$ cat config.mk
export PLATFORM = ihp-sg13g2
export DESIGN_NAME = scan_cfg_loader_flat
export DESIGN_NICKNAME = d
export VERILOG_FILES = /design/src/rtl/scan_cfg_loader_pkg.sv /design/src/rtl/scan_cfg_loader_if.sv /design/src/rtl/scan_word_ser.sv /design/src/rtl/scan_cfg_loader.sv /design/src/flat_wrapper.sv
export SDC_FILE = /design/constraint.sdc
export NUM_CORES = 1
export LEC_CHECK = 0
export BUFFER_PORTS_ARGS = -buffer_cell sg13g2_buf_4
export CAP_MARGIN = 20
export CORE_MARGIN = 24
export CORE_UTILIZATION = 55
export CTS_BUF_LIST = sg13g2_buf_16
export CTS_CLUSTER_DIAMETER = 100
export CTS_CLUSTER_SIZE = 4
export DETAILED_ROUTE_END_ITERATION = 12
export PLACE_DENSITY = 0.9
export SETUP_SLACK_MARGIN = 0.5
export SYNTH_ARGS = -nofsm -noshare
export SYNTH_HDL_FRONTEND = slang
export SYNTH_SLANG_ARGS = --single-unit
export TNS_END_PERCENT = 100
$ cat constraint.sdc
create_clock -name scan_clk -period 1 [get_ports scan_clk]
set_input_delay 0.2 -clock scan_clk [delete_from_list [all_inputs] [get_ports scan_clk]]
set_output_delay 0.2 -clock scan_clk [all_outputs]
set_load 0.005 [all_outputs]
$ cat src/rtl/scan_cfg_loader_pkg.sv
// rtl/scan_cfg_loader_pkg.sv - FSM state encoding and default sizes for the scan config loader
package scan_cfg_loader_pkg;

  typedef enum logic [1:0] {
    ST_IDLE  = 2'd0,
    ST_LOAD  = 2'd1,
    ST_SHIFT = 2'd2,
    ST_FIN   = 2'd3
  } state_t;

  localparam int DEF_WORD_W    = 8;
  localparam int DEF_CHAIN_LEN = 64;

endpackage

$ cat src/rtl/scan_cfg_loader_if.sv
// rtl/scan_cfg_loader_if.sv - host word stream, scan chain pins and status of the scan config loader
interface scan_cfg_loader_if
  import scan_cfg_loader_pkg::*;
#(
  parameter int WORD_W = DEF_WORD_W
) ();

  logic              start;
  logic [WORD_W-1:0] in_data;
  logic              in_valid;
  logic              in_ready;
  logic              scan_in;
  logic              scan_en;
  logic              scan_out_fb;
  logic              busy;
  logic              done;
  logic [WORD_W-1:0] rb_data;
  logic              rb_valid;

  modport slave (
    input  start, in_data, in_valid, scan_out_fb,
    output in_ready, scan_in, scan_en, busy, done, rb_data, rb_valid
  );

  modport master (
    output start, in_data, in_valid, scan_out_fb,
    input  in_ready, scan_in, scan_en, busy, done, rb_data, rb_valid
  );

endinterface

$ cat src/rtl/scan_word_ser.sv
// rtl/scan_word_ser.sv - one-word PISO, MSB first, with bit counter and last-bit flag
module scan_word_ser
  import scan_cfg_loader_pkg::*;
#(
  parameter int WORD_W = DEF_WORD_W
) (
  input  logic              scan_clk,
  input  logic              reset,
  input  logic              i_load,
  input  logic              i_shift,
  input  logic [WORD_W-1:0] i_data,
  output logic              o_bit,
  output logic              o_last_bit
);

  localparam int BIT_W = $clog2(WORD_W);

  logic [WORD_W-1:0] r_sreg;
  logic [BIT_W-1:0]  r_bit;
  logic              w_last;

  assign w_last     = (r_bit == BIT_W'(WORD_W - 1));
  assign o_bit      = r_sreg[WORD_W-1];
  assign o_last_bit = w_last;

  always_ff @(posedge scan_clk or posedge reset) begin
    if (reset) begin
      r_sreg <= '0;
      r_bit  <= '0;
    end else if (i_load) begin
      r_sreg <= i_data;
      r_bit  <= '0;
    end else if (i_shift) begin
      r_sreg <= {r_sreg[WORD_W-2:0], 1'b0};
      r_bit  <= w_last ? '0 : r_bit + BIT_W'(1);
    end
  end

endmodule

$ cat src/rtl/scan_cfg_loader.sv
// rtl/scan_cfg_loader.sv - serialises config words onto the scan chain, CHAIN_LEN shifts per load
// Optional readback capture of scan_out_fb is enabled by SCAN_CFG_READBACK_EN.
module scan_cfg_loader
  import scan_cfg_loader_pkg::*;
#(
  parameter int WORD_W    = DEF_WORD_W,
  parameter int CHAIN_LEN = DEF_CHAIN_LEN
) (
  input logic               scan_clk,
  input logic               reset,
  scan_cfg_loader_if.slave  bus
);

  localparam int CNT_W = $clog2(CHAIN_LEN + 1);

  state_t           r_state;
  state_t           w_next;
  logic [CNT_W-1:0] r_total;
  logic             w_load;
  logic             w_shift;
  logic             w_clr;
  logic             w_ser_bit;
  logic             w_last_bit;
  logic             w_total_last;

  scan_word_ser #(.WORD_W(WORD_W)) u_ser (
    .scan_clk   (scan_clk),
    .reset      (reset),
    .i_load     (w_load),
    .i_shift    (w_shift),
    .i_data     (bus.in_data),
    .o_bit      (w_ser_bit),
    .o_last_bit (w_last_bit)
  );

  assign w_total_last = (r_total == CNT_W'(CHAIN_LEN - 1));

  always_ff @(posedge scan_clk or posedge reset) begin
    if (reset) r_state <= ST_IDLE;
    else       r_state <= w_next;
  end

  always_ff @(posedge scan_clk or posedge reset) begin
    if (reset)        r_total <= '0;
    else if (w_clr)   r_total <= '0;
    else if (w_shift) r_total <= r_total + CNT_W'(1);
  end

  // The chain-length limit wins over word boundaries, dropping unused low bits.
  always_comb begin
    w_next  = r_state;
    w_load  = 1'b0;
    w_shift = 1'b0;
    w_clr   = 1'b0;
    case (r_state)
      ST_IDLE: begin
        if (bus.start) begin
          w_clr  = 1'b1;
          w_next = ST_LOAD;
        end
      end
      ST_LOAD: begin
        if (bus.in_valid) begin
          w_load = 1'b1;
          w_next = ST_SHIFT;
        end
      end
      ST_SHIFT: begin
        w_shift = 1'b1;
        if (w_total_last)    w_next = ST_FIN;
        else if (w_last_bit) w_next = ST_LOAD;
      end
      ST_FIN:  w_next = ST_IDLE;
      default: w_next = ST_IDLE;
    endcase
  end

  assign bus.in_ready = (r_state == ST_LOAD);
  assign bus.scan_en  = (r_state == ST_SHIFT);
  assign bus.busy     = (r_state != ST_IDLE);
  assign bus.done     = (r_state == ST_FIN);
  assign bus.scan_in  = w_ser_bit;

`ifdef SCAN_CFG_READBACK_EN
  localparam int RB_W = $clog2(WORD_W);

  logic [WORD_W-1:0] r_rb_sh;
  logic [RB_W-1:0]   r_rb_cnt;
  logic [WORD_W-1:0] r_rb_data;
  logic              r_rb_valid;
  logic [WORD_W-1:0] w_rb_word;
  logic [RB_W-1:0]   w_rb_pad;

  assign w_rb_word = {r_rb_sh[WORD_W-2:0], bus.scan_out_fb};
  assign w_rb_pad  = RB_W'(WORD_W - 1) - r_rb_cnt;

  always_ff @(posedge scan_clk or posedge reset) begin
    if (reset) begin
      r_rb_sh    <= '0;
      r_rb_cnt   <= '0;
      r_rb_data  <= '0;
      r_rb_valid <= 1'b0;
    end else begin
      r_rb_valid <= 1'b0;
      if (w_clr) begin
        r_rb_cnt <= '0;
      end else if (w_shift) begin
        r_rb_sh <= w_rb_word;
        if (r_rb_cnt == RB_W'(WORD_W - 1)) begin
          r_rb_data  <= w_rb_word;
          r_rb_valid <= 1'b1;
          r_rb_cnt   <= '0;
        end else if (w_total_last) begin
          r_rb_data  <= w_rb_word << w_rb_pad;
          r_rb_valid <= 1'b1;
          r_rb_cnt   <= '0;
        end else begin
          r_rb_cnt <= r_rb_cnt + RB_W'(1);
        end
      end
    end
  end

  assign bus.rb_data  = r_rb_data;
  assign bus.rb_valid = r_rb_valid;
`else
  logic w_unused_fb;
  assign w_unused_fb  = bus.scan_out_fb;
  assign bus.rb_data  = '0;
  assign bus.rb_valid = 1'b0;
`endif

endmodule

$ cat src/flat_wrapper.sv
// flat-port wrapper written by rule: the top's interface ports become plain ports
module scan_cfg_loader_flat import scan_cfg_loader_pkg::*;
#(
  parameter int WORD_W    = DEF_WORD_W,
  parameter int CHAIN_LEN = DEF_CHAIN_LEN
)
  (scan_clk, reset, bus_start, bus_in_data, bus_in_valid, bus_scan_out_fb, bus_in_ready, bus_scan_in, bus_scan_en, bus_busy, bus_done, bus_rb_data, bus_rb_valid);
  scan_cfg_loader_if #(.WORD_W(WORD_W)) bus_i ();
  input logic scan_clk;
  input logic reset;
  input wire logic [$bits(bus_i.start)-1:0] bus_start;
  input wire logic [$bits(bus_i.in_data)-1:0] bus_in_data;
  input wire logic [$bits(bus_i.in_valid)-1:0] bus_in_valid;
  input wire logic [$bits(bus_i.scan_out_fb)-1:0] bus_scan_out_fb;
  output wire logic [$bits(bus_i.in_ready)-1:0] bus_in_ready;
  output wire logic [$bits(bus_i.scan_in)-1:0] bus_scan_in;
  output wire logic [$bits(bus_i.scan_en)-1:0] bus_scan_en;
  output wire logic [$bits(bus_i.busy)-1:0] bus_busy;
  output wire logic [$bits(bus_i.done)-1:0] bus_done;
  output wire logic [$bits(bus_i.rb_data)-1:0] bus_rb_data;
  output wire logic [$bits(bus_i.rb_valid)-1:0] bus_rb_valid;
  assign bus_i.start = bus_start;
  assign bus_i.in_data = bus_in_data;
  assign bus_i.in_valid = bus_in_valid;
  assign bus_i.scan_out_fb = bus_scan_out_fb;
  assign bus_in_ready = bus_i.in_ready;
  assign bus_scan_in = bus_i.scan_in;
  assign bus_scan_en = bus_i.scan_en;
  assign bus_busy = bus_i.busy;
  assign bus_done = bus_i.done;
  assign bus_rb_data = bus_i.rb_data;
  assign bus_rb_valid = bus_i.rb_valid;
  scan_cfg_loader #(.WORD_W(WORD_W), .CHAIN_LEN(CHAIN_LEN)) u_core (.scan_clk(scan_clk), .reset(reset), .bus(bus_i));
endmodule
**Word level (Yosys, flattened, before mapping)**

Cells that the tools add are included.

- Word-level logic and storage cells: 36
- Bits in registers: 20
- Input port bits: 13
- Output and inout port bits: 14

- $add $sub $neg: 2
- Eq/ne operators: 8
- Mux-type cells: 17
- Reduce and logical (&&, ||, !) cells: 5

Operators with widths:

| cell | count |
|---|---|
| 8-bit 2-to-1 mux | 2 |
| 7-bit 2-to-1 mux | 2 |
| 3-bit 2-to-1 mux | 3 |
| 2-bit 2-to-1 mux | 4 |
| 2-bit one-hot mux with 4 select lines | 1 |
| 7-bit by 1-bit adder with 7-bit output, second input constant | 1 |
| 7-bit by 6-bit equality test with 1-bit output, second input constant | 1 |
| 2-bit nonzero test | 3 |
| 1-bit 2-to-1 mux | 5 |
| 2-bit equality test, second input constant | 2 |
| 2-bit != test, second input constant | 2 |
| 3-bit by 1-bit adder with 3-bit output, second input constant | 1 |
| 3-bit equality test, second input constant | 1 |
| 3-bit by 1-bit != test with 1-bit output, second input constant | 1 |
| 3-bit AND reduction | 1 |
| 2-bit by 1-bit equality test with 1-bit output, second input constant | 1 |
| 2-bit logical NOT | 1 |

**Logic depth before layout (Yosys ltp)**

Gate-level depths: netlist of run 1.

- Word-level depth: 4
- Depth in mapped cells: 5
- Depth with buffers taken out: 4

**Hierarchy**

A second synthesis of run 1 with hierarchy kept.

- Cells, all modules: 128
- Area total of the unflattened synthesis: 2,048.4 um^2

Modules (own cells, without submodules):

| module | seq. area each (um^2) | instances | area an instance (um^2) | cells an instance |
|---|---|---|---|---|
| scan_cfg_loader | 440.9 | 1 | 1,068.6 | 72 |
| scan_word_ser | 538.9 | 1 | 979.8 | 56 |

**Worst setup path after synthesis of run 1**

OpenSTA, ideal clock, no wires.

- Kind: register to register
- Start: reg u_core.r_total[0]
- End: reg u_core.r_state[1]
- Library setup time: 138 ps
- Path buffers: 0
- Clock period less this slack: 779 ps
- Path slack: 221 ps
- Stages on the path, launching flop included: 4
- Required time: 862 ps
- Arrival: 641 ps
- Cells stage by stage: dfrbpq_1 nand3_1 or3_1 a221oi_1

- Word-level cells in the longest chain between the ends: 3
- Elaborated cells on any way between the ends: 5
- Classes of those cells: eq/ne (2); mux (2); reduce/logical (1)

Ends and longest elaborated chain:

| what | RTL line | text |
|---|---|---|
| start, declared | scan_cfg_loader.sv:18 | `logic [CNT_W-1:0] r_total;` |
| start signal, assigned | scan_cfg_loader.sv:46 | `else if (w_shift) r_total <= r_total + CNT_W'(1);` |
| 7-bit by 6-bit equality test with 1-bit output * | scan_cfg_loader.sv:36 | `assign w_total_last = (r_total == CNT_W'(CHAIN_LEN - 1));` |
| 2-bit 2-to-1 mux or 3-bit by 1-bit != test with 1-bit output (tied branches) | n/a |  |
| 2-bit one-hot mux with 4 select lines or 3-bit AND reduction (tied branches) | n/a |  |
| end signal, assigned | scan_cfg_loader.sv:40 | `else r_state <= w_next;` |
| end, declared | scan_cfg_loader.sv:16 | `state_t r_state;` |

Every way passes the cells marked *; elsewhere a longest branch is shown, timed or not.
A chain may end at the register's enable or synchronous reset.

**Final worst setup path of run 1**

- Start: reg u_core.r_total[1]
- End: reg u_core.r_state[1]

Same word-level chain as after synthesis.

==> results.toml, run 1 <==
[routing]
num_vias = 1154
ant_nets = 0
initialDrtViolationCount = 184
routed_wl_um = 5310
drt-metal2-wl_um = 2710
wl_metal3_um = 2120
dr_wl_metal4_um = 465
wire_per_inst_um = 30.5
drtPass1Iterations = 4
vias_per_cell = 6.63
drc = 0

[worst_setup_path]
cp_data_required_time_ps = 980
cpPeakStageDelay_ps = 210
path_delay_family = "simple AND/OR/NAND/NOR gates"
crit_slowest_cell = "dfrbpq_2"
reg2reg_depth = 3
crit_arrival_ps = 830
path_class = "flop to flop"
path_buf_inv = 0
path_max_fanout = 4
cp-start-kind = "flop"
worstSetupPathDepth = 3
worstPathCellList = "nand3_1, or3_1, a221oi_1"
critPathCaptureType = "flop"

[placed_design]
finalWeightedCongestion = 0.518
place_area_um2 = 2440
pre_cts_slack_ps = 113
dp_hpwl_um = 3290
port_buffers = 16

[floorplan]
dieHeight_um = 111
die-area_um2 = 12300
core.rowCount = 15
io_pins = 27
initial_core_util_pct = 61.3
taps = 0
core_area_um2 = 3540
dieWidth_um = 111

[timing]
slew_viol_final = 0
finalHoldViolCount = 0
fmax_mhz = 1170
slew_headroom_pct = 87.9
setup_viol = 0
setup_tns_ps = 0
finalCriticalPeriod_ps = 855
tightest_slew_ps = 304
fin_ws_ps = 145
period_share_pct = 85.5
fin_skew_ps = 0.951
rsz0062_at_grt = "yes"
drv_fanout = 0

[outcome]
status = "complete, no violations"

[power_and_ir_drop]
p_total_mw = 4.55
leakagePower_nw = 67.9
max-vdd-ir-drop_mv = 8.24
p_int_mw = 3.33
comb_power_share_pct = 38.4
switching_share_pct = 26.7
p_seq_share_pct = 39.3
p_per_area_nw_per_um2 = 1500
p_clk_share_pct = 22.4
power_switching_mw = 1.21

[global_route]
grt_pass1_wl_um = 7760
grt_antenna_before_repair = 0
grt_max_degree = 9
grt_pass1_vias = 1120
grtUsageTotal_pct = 5.99
grt_overflow = 0

[final_layout]
drive_above_1_share_pct = 33.9
multiInputGateArea_um2 = 1020
fin_area_um2 = 3030
utilization_pct = 85.5
areaGrowthSynthToFinish_pct = 39.5
seq_area_um2 = 996
finalNetCount = 186
n_antenna_cell = 0
nFillCells = 98

[yosys]
synthFlopType = "dfrbpq_1"
avgSynthCellArea_um2 = 17.5
ys_warn_count = 1
yosys.area.top_type = "dfrbpq_1"
synthCells = 124
synth_area_leaders = "dfrbpq_1 (45%), mux2_1 (19%), o21ai_1 (5.4%), nand3_1 (3.8%), buf_1 (3.0%)"
post_synth_num_cell_types = 28
netlist_area_um2 = 2170
synth_seq_cells = 20
ys_seq_area_share_pct = 45.2
yosysTopAreaCellShare_pct = 45.2
yosysMostFrequentCell = "mux2_1"
synth_common_cells = "mux2_1 (23), dfrbpq_1 (20), o21ai_1 (13), buf_1 (9), nand3_1 (9)"

[hold_path]
hold_class = "input port to asynchronous set/reset pin"

[clock_network]
tritoncts = "built"
clk_path_buf_depth = 2
clkTransAtPathRegs_ps = 20
clk_latency_ps = 130
numCtsBuffers = 5
holdBufCountCts = 0
cts_max_level = 2
clockRootBuffer = "buf_16"
clock-sinks = 20

[flow_run]
cap_violations = 0
[cell usage in the layout (no fill, tap or decap), types with 5 or more instances in the layout]
cell type and count:
buf_1 16, buf_16 5, o21ai_1 13, buf_2 5
mux2_1 23, dfrbpq_2 9, dfrbpq_1 11, buf_4 18
buf_8 9, inv_1 7, nand3_1 9, tielo 9
[power groups by stage]
stage / sequential (mW) / combinational (mW) / clock, mW
2_1_floorplan: 1.69 / 1.09 / 0
3_3_place_gp: 1.74 / 1.17 / 0
5_1_grt: 1.82 / 1.86 / 1.06
3_5_place_dp: 1.77 / 1.23 / 0
4_1_cts: 1.76 / 1.54 / 1.02
6_report: 1.79 / 1.75 / 1.02
[flip-flops by register name (all words and copies together) (netlist names)]
register and cells:
u_core.u_ser.r_bit 3, u_core.u_ser.r_sreg 8, u_core.r_total 7, u_core.r_state 2
[cells by family (layout without fill, tap and decap cells)]
group                  count (synthesis)  in the layout  share of synthesized area, %
buffers and inverters                 22             64                          8.70
flip-flops                            20             20                          45.2
AO/OA/AOI/OAI                         20             20                          9.28
AND/OR/NAND/NOR                       36             36                          15.5
other                                  1              9                         0.334
multiplexers                          25             25                          21.1
[through the flow]
stage / std cells / hold slack, ps
floorplan: 132 / 282
global placement: 144 / 296
finish: 174 / 280
detailed placement: 144 / 310
CTS: 171 / 274
global route: 174 / 279
[path summary, 6_finish.rpt]
| kind | endpoint | start | slack (ps) |
|---|---|---|---|
| setup / recovery | u_core.r_state[1] | u_core.r_total[1] | 140 |
| hold / removal | u_core.r_total[4] | reset | 280 |
| setup reg to reg | u_core.r_state[1] | u_core.r_total[1] | 140 |
| hold reg to reg | u_core.u_ser.r_bit[2] | u_core.u_ser.r_bit[2] | 320 |
| max in group asynchronous | u_core.u_ser.r_sreg[4] | reset | 520 |
| min in group scan_clk | u_core.u_ser.r_sreg[0] | bus_in_data[0] | 320 |
[what timing repair did]
action,in CTS,in global routing
pin swaps,6,5
gates resized for setup,15,16
setup buffers,19,3
setup endpoints to repair,25,26
[metal layers]
layer | vias to the layer above | track usage [%] | part of all wire, %
Metal1 | 538 | - | -
Metal2 | 537 | 15.9 | 51
Metal3 | 77 | 8.39 | 40
Metal4 | 2 | 0.691 | 8.8
Metal5 | - | 0 | 0.34
[area by class of cell]
class,instances,share of cell area [%]
Clock buffer,5,7.49
Inverter,8,2.28
Multi-Input combinational cell,81,33.6
Sequential cell,20,32.9
Tie cell,9,2.16
Clock inverter,3,0.540
Timing Repair Buffer,48,21.0
No activity file was read; power rests on OpenSTA's default activity.
==> run 2, diff against run 1 <==
--- a/config.mk
+++ b/config.mk
@@ -7,7 +7,7 @@
 export LEC_CHECK = 0
 export BUFFER_PORTS_ARGS = -buffer_cell sg13g2_buf_4
 export CAP_MARGIN = 20
-export CORE_MARGIN = 24
+export CORE_MARGIN = 17
 export CORE_UTILIZATION = 55
 export CTS_BUF_LIST = sg13g2_buf_16
 export CTS_CLUSTER_DIAMETER = 100
==> run 2 against run 1 <==
Power rose by 7.1%. Global-route usage rose by 1.6 points. Critical path depth up 2. Highest routed layer is now Metal4.
==> results.toml, run 2 (synthesis results as in run 1) <==
[outcome]
status = "complete, no violations"

[timing]
slew_headroom_pct = 93.4
finalHoldViolCount = 0
period_share_pct = 91.2
tightest_slew_ps = 165
rsz0062_at_grt = "yes"
fin_skew_ps = 4.14
setup_viol = 0
setup_tns_ps = 0
drv_fanout = 0
finalCriticalPeriod_ps = 912
fmax_mhz = 1100
slew_viol_final = 0

[final_layout]
n_antenna_cell = 0
layout_common_cells = "mux2_1 (23), buf_1 (19), buf_8 (17)"
final_common_cell = "mux2_1"
fin_area_um2 = 3230
finalNetCount = 196
largest_reg_flops = 8
nFillCells = 118
regMostFlops = "u_core.u_ser.r_sreg"
reg_top3 = "u_core.u_ser.r_sreg (8), u_core.r_total (7), u_core.u_ser.r_bit (3)"
areaGrowthSynthToFinish_pct = 48.9
drive_above_1_share_pct = 37.0

[floorplan]
taps = 0
io_pins = 27
dieHeight_um = 96.8
die-area_um2 = 9370
core_area_um2 = 3770
initial_core_util_pct = 57.5
dieWidth_um = 96.8
core.rowCount = 16

[worst_setup_path]
crit_arrival_ps = 920
critPathCaptureType = "flop"
worstPathCellList = "buf_2, nand2_2, buf_8, mux2_1, mux2_1"
crit_top_cell = "mux2_1"
path_buf_inv = 2
cp-start-kind = "flop"
path_class = "flop to flop"
cpPeakStageDelay_ps = 220
path_max_fanout = 5
startpoint = "u_core.r_state[0]"
cp_data_required_time_ps = 1010
crit_slowest_cell = "dfrbpq_2"
reg2reg_from = "u_core.r_state[0]"
path_delay_family = "multiplexers"

[power_and_ir_drop]
p_clk_share_pct = 20.8
max-vdd-ir-drop_mv = 14.7
leakagePower_nw = 71.6
p_seq_share_pct = 36.7
switching_share_pct = 26.4
p_per_area_nw_per_um2 = 1510
comb_power_share_pct = 42.5
power_switching_mw = 1.29
p_int_mw = 3.58

[placed_design]
finalWeightedCongestion = 0.456
dp_hpwl_um = 2990
place_area_um2 = 2450
port_buffers = 16

[routing]
drt-metal2-wl_um = 3230
wire_per_inst_um = 28.6
ant_nets = 0
wl_metal3_um = 1860
dr_wl_metal4_um = 158
initialDrtViolationCount = 106
top_layer = "Metal4"
drc = 0
drtPass1Iterations = 4
routed_wl_um = 5260
num_vias = 1134
vias_per_cell = 6.16

[clock_network]
clk_latency_ps = 140
numCtsBuffers = 5
clock-sinks = 20
cts_max_level = 2
clkTransAtPathRegs_ps = 20
clockRootBuffer = "buf_16"
holdBufCountCts = 0
clk_path_buf_depth = 2
tritoncts = "built"

[global_route]
grt_max_degree = 9
grtUsageTotal_pct = 7.63
grt_antenna_before_repair = 0
grt_overflow = 0
grt_pass1_vias = 1122
grt_pass1_wl_um = 7710

[flow_run]
cap_violations = 0

[hold_path]
hold_class = "input port to asynchronous set/reset pin"
[run 2: cell types whose count changed in the layout (fill, tap and decap cells not counted), sizes merged]
cell,change
buf,+10
[run 2: metrics by stage]
stage / hold slack [ps] / setup WS, ps / utilization, % / power [mW] / instances
after CTS: 265 / 140 / 80.5 / 4.43 / 179
after floorplan: 282 / 257 / - / 2.78 / 132
after detailed placement: 310 / 118 / 64.9 / 3.01 / 146
after global placement: 304 / 153 / 64.9 / 2.93 / 146
final: 271 / 88.0 / 85.6 / 4.87 / 184
after global routing: 265 / 45.2 / 85.6 / 5.07 / 184
[run 2: worst paths after layout]
kind                                           to  slack (ps)  cells after the start
min reg2reg                 u_core.u_ser.r_bit[2]         320                      2
max                        u_core.u_ser.r_sreg[4]          90                      5
min in group scan_clk       u_core.u_ser.r_bit[2]         320                      2
max reg2reg                u_core.u_ser.r_sreg[4]          90                      5
min                             u_core.r_state[1]         270                      2
max in group asynchronous       u_core.r_total[4]         510                      3
[run 2: layout make-up]
type / count / area, um2 / area share, %
sequential: 20 / 994 / 30.8
tie: 9 / 65.3 / 2.02
inverter: 8 / 79.8 / 2.47
clock buffer: 5 / 227 / 7.02
clock inverter: 3 / 16.3 / 0.505
multi-input combinational: 81 / 1030 / 32.0
timing repair buffer: 58 / 815 / 25.2
[run 2: layer usage]
layer	GRT usage, %	vias to the layer above
Metal3	9.34	37
Metal2	23.1	541
Metal5	0	-
Metal1	-	556
Metal4	0	0
[run 2: worst register-to-register path, stage delays in order (launching register included)]
cell,delay (ps)
dfrbpq_2,220
buf_2,100
nand2_2,100
buf_8,110
mux2_1,130
mux2_1,130
[run 2: power groups by stage]
stage               Combinational [mW]  Sequential, mW  Clock [mW]
global placement                  1.18            1.75           0
global route                      2.20            1.82        1.05
finish                            2.07            1.78        1.01
floorplan                         1.09            1.69           0
CTS                               1.68            1.74        1.01
detailed placement                1.23            1.78           0
[run 2: what timing repair did]
item | 4_1_cts | 5_1_grt
pin swaps | 7 | 12
gates resized for setup | 28 | 20
gates cloned | 0 | 0
setup endpoints to repair | 38 | 25
setup buffers | 25 | 5
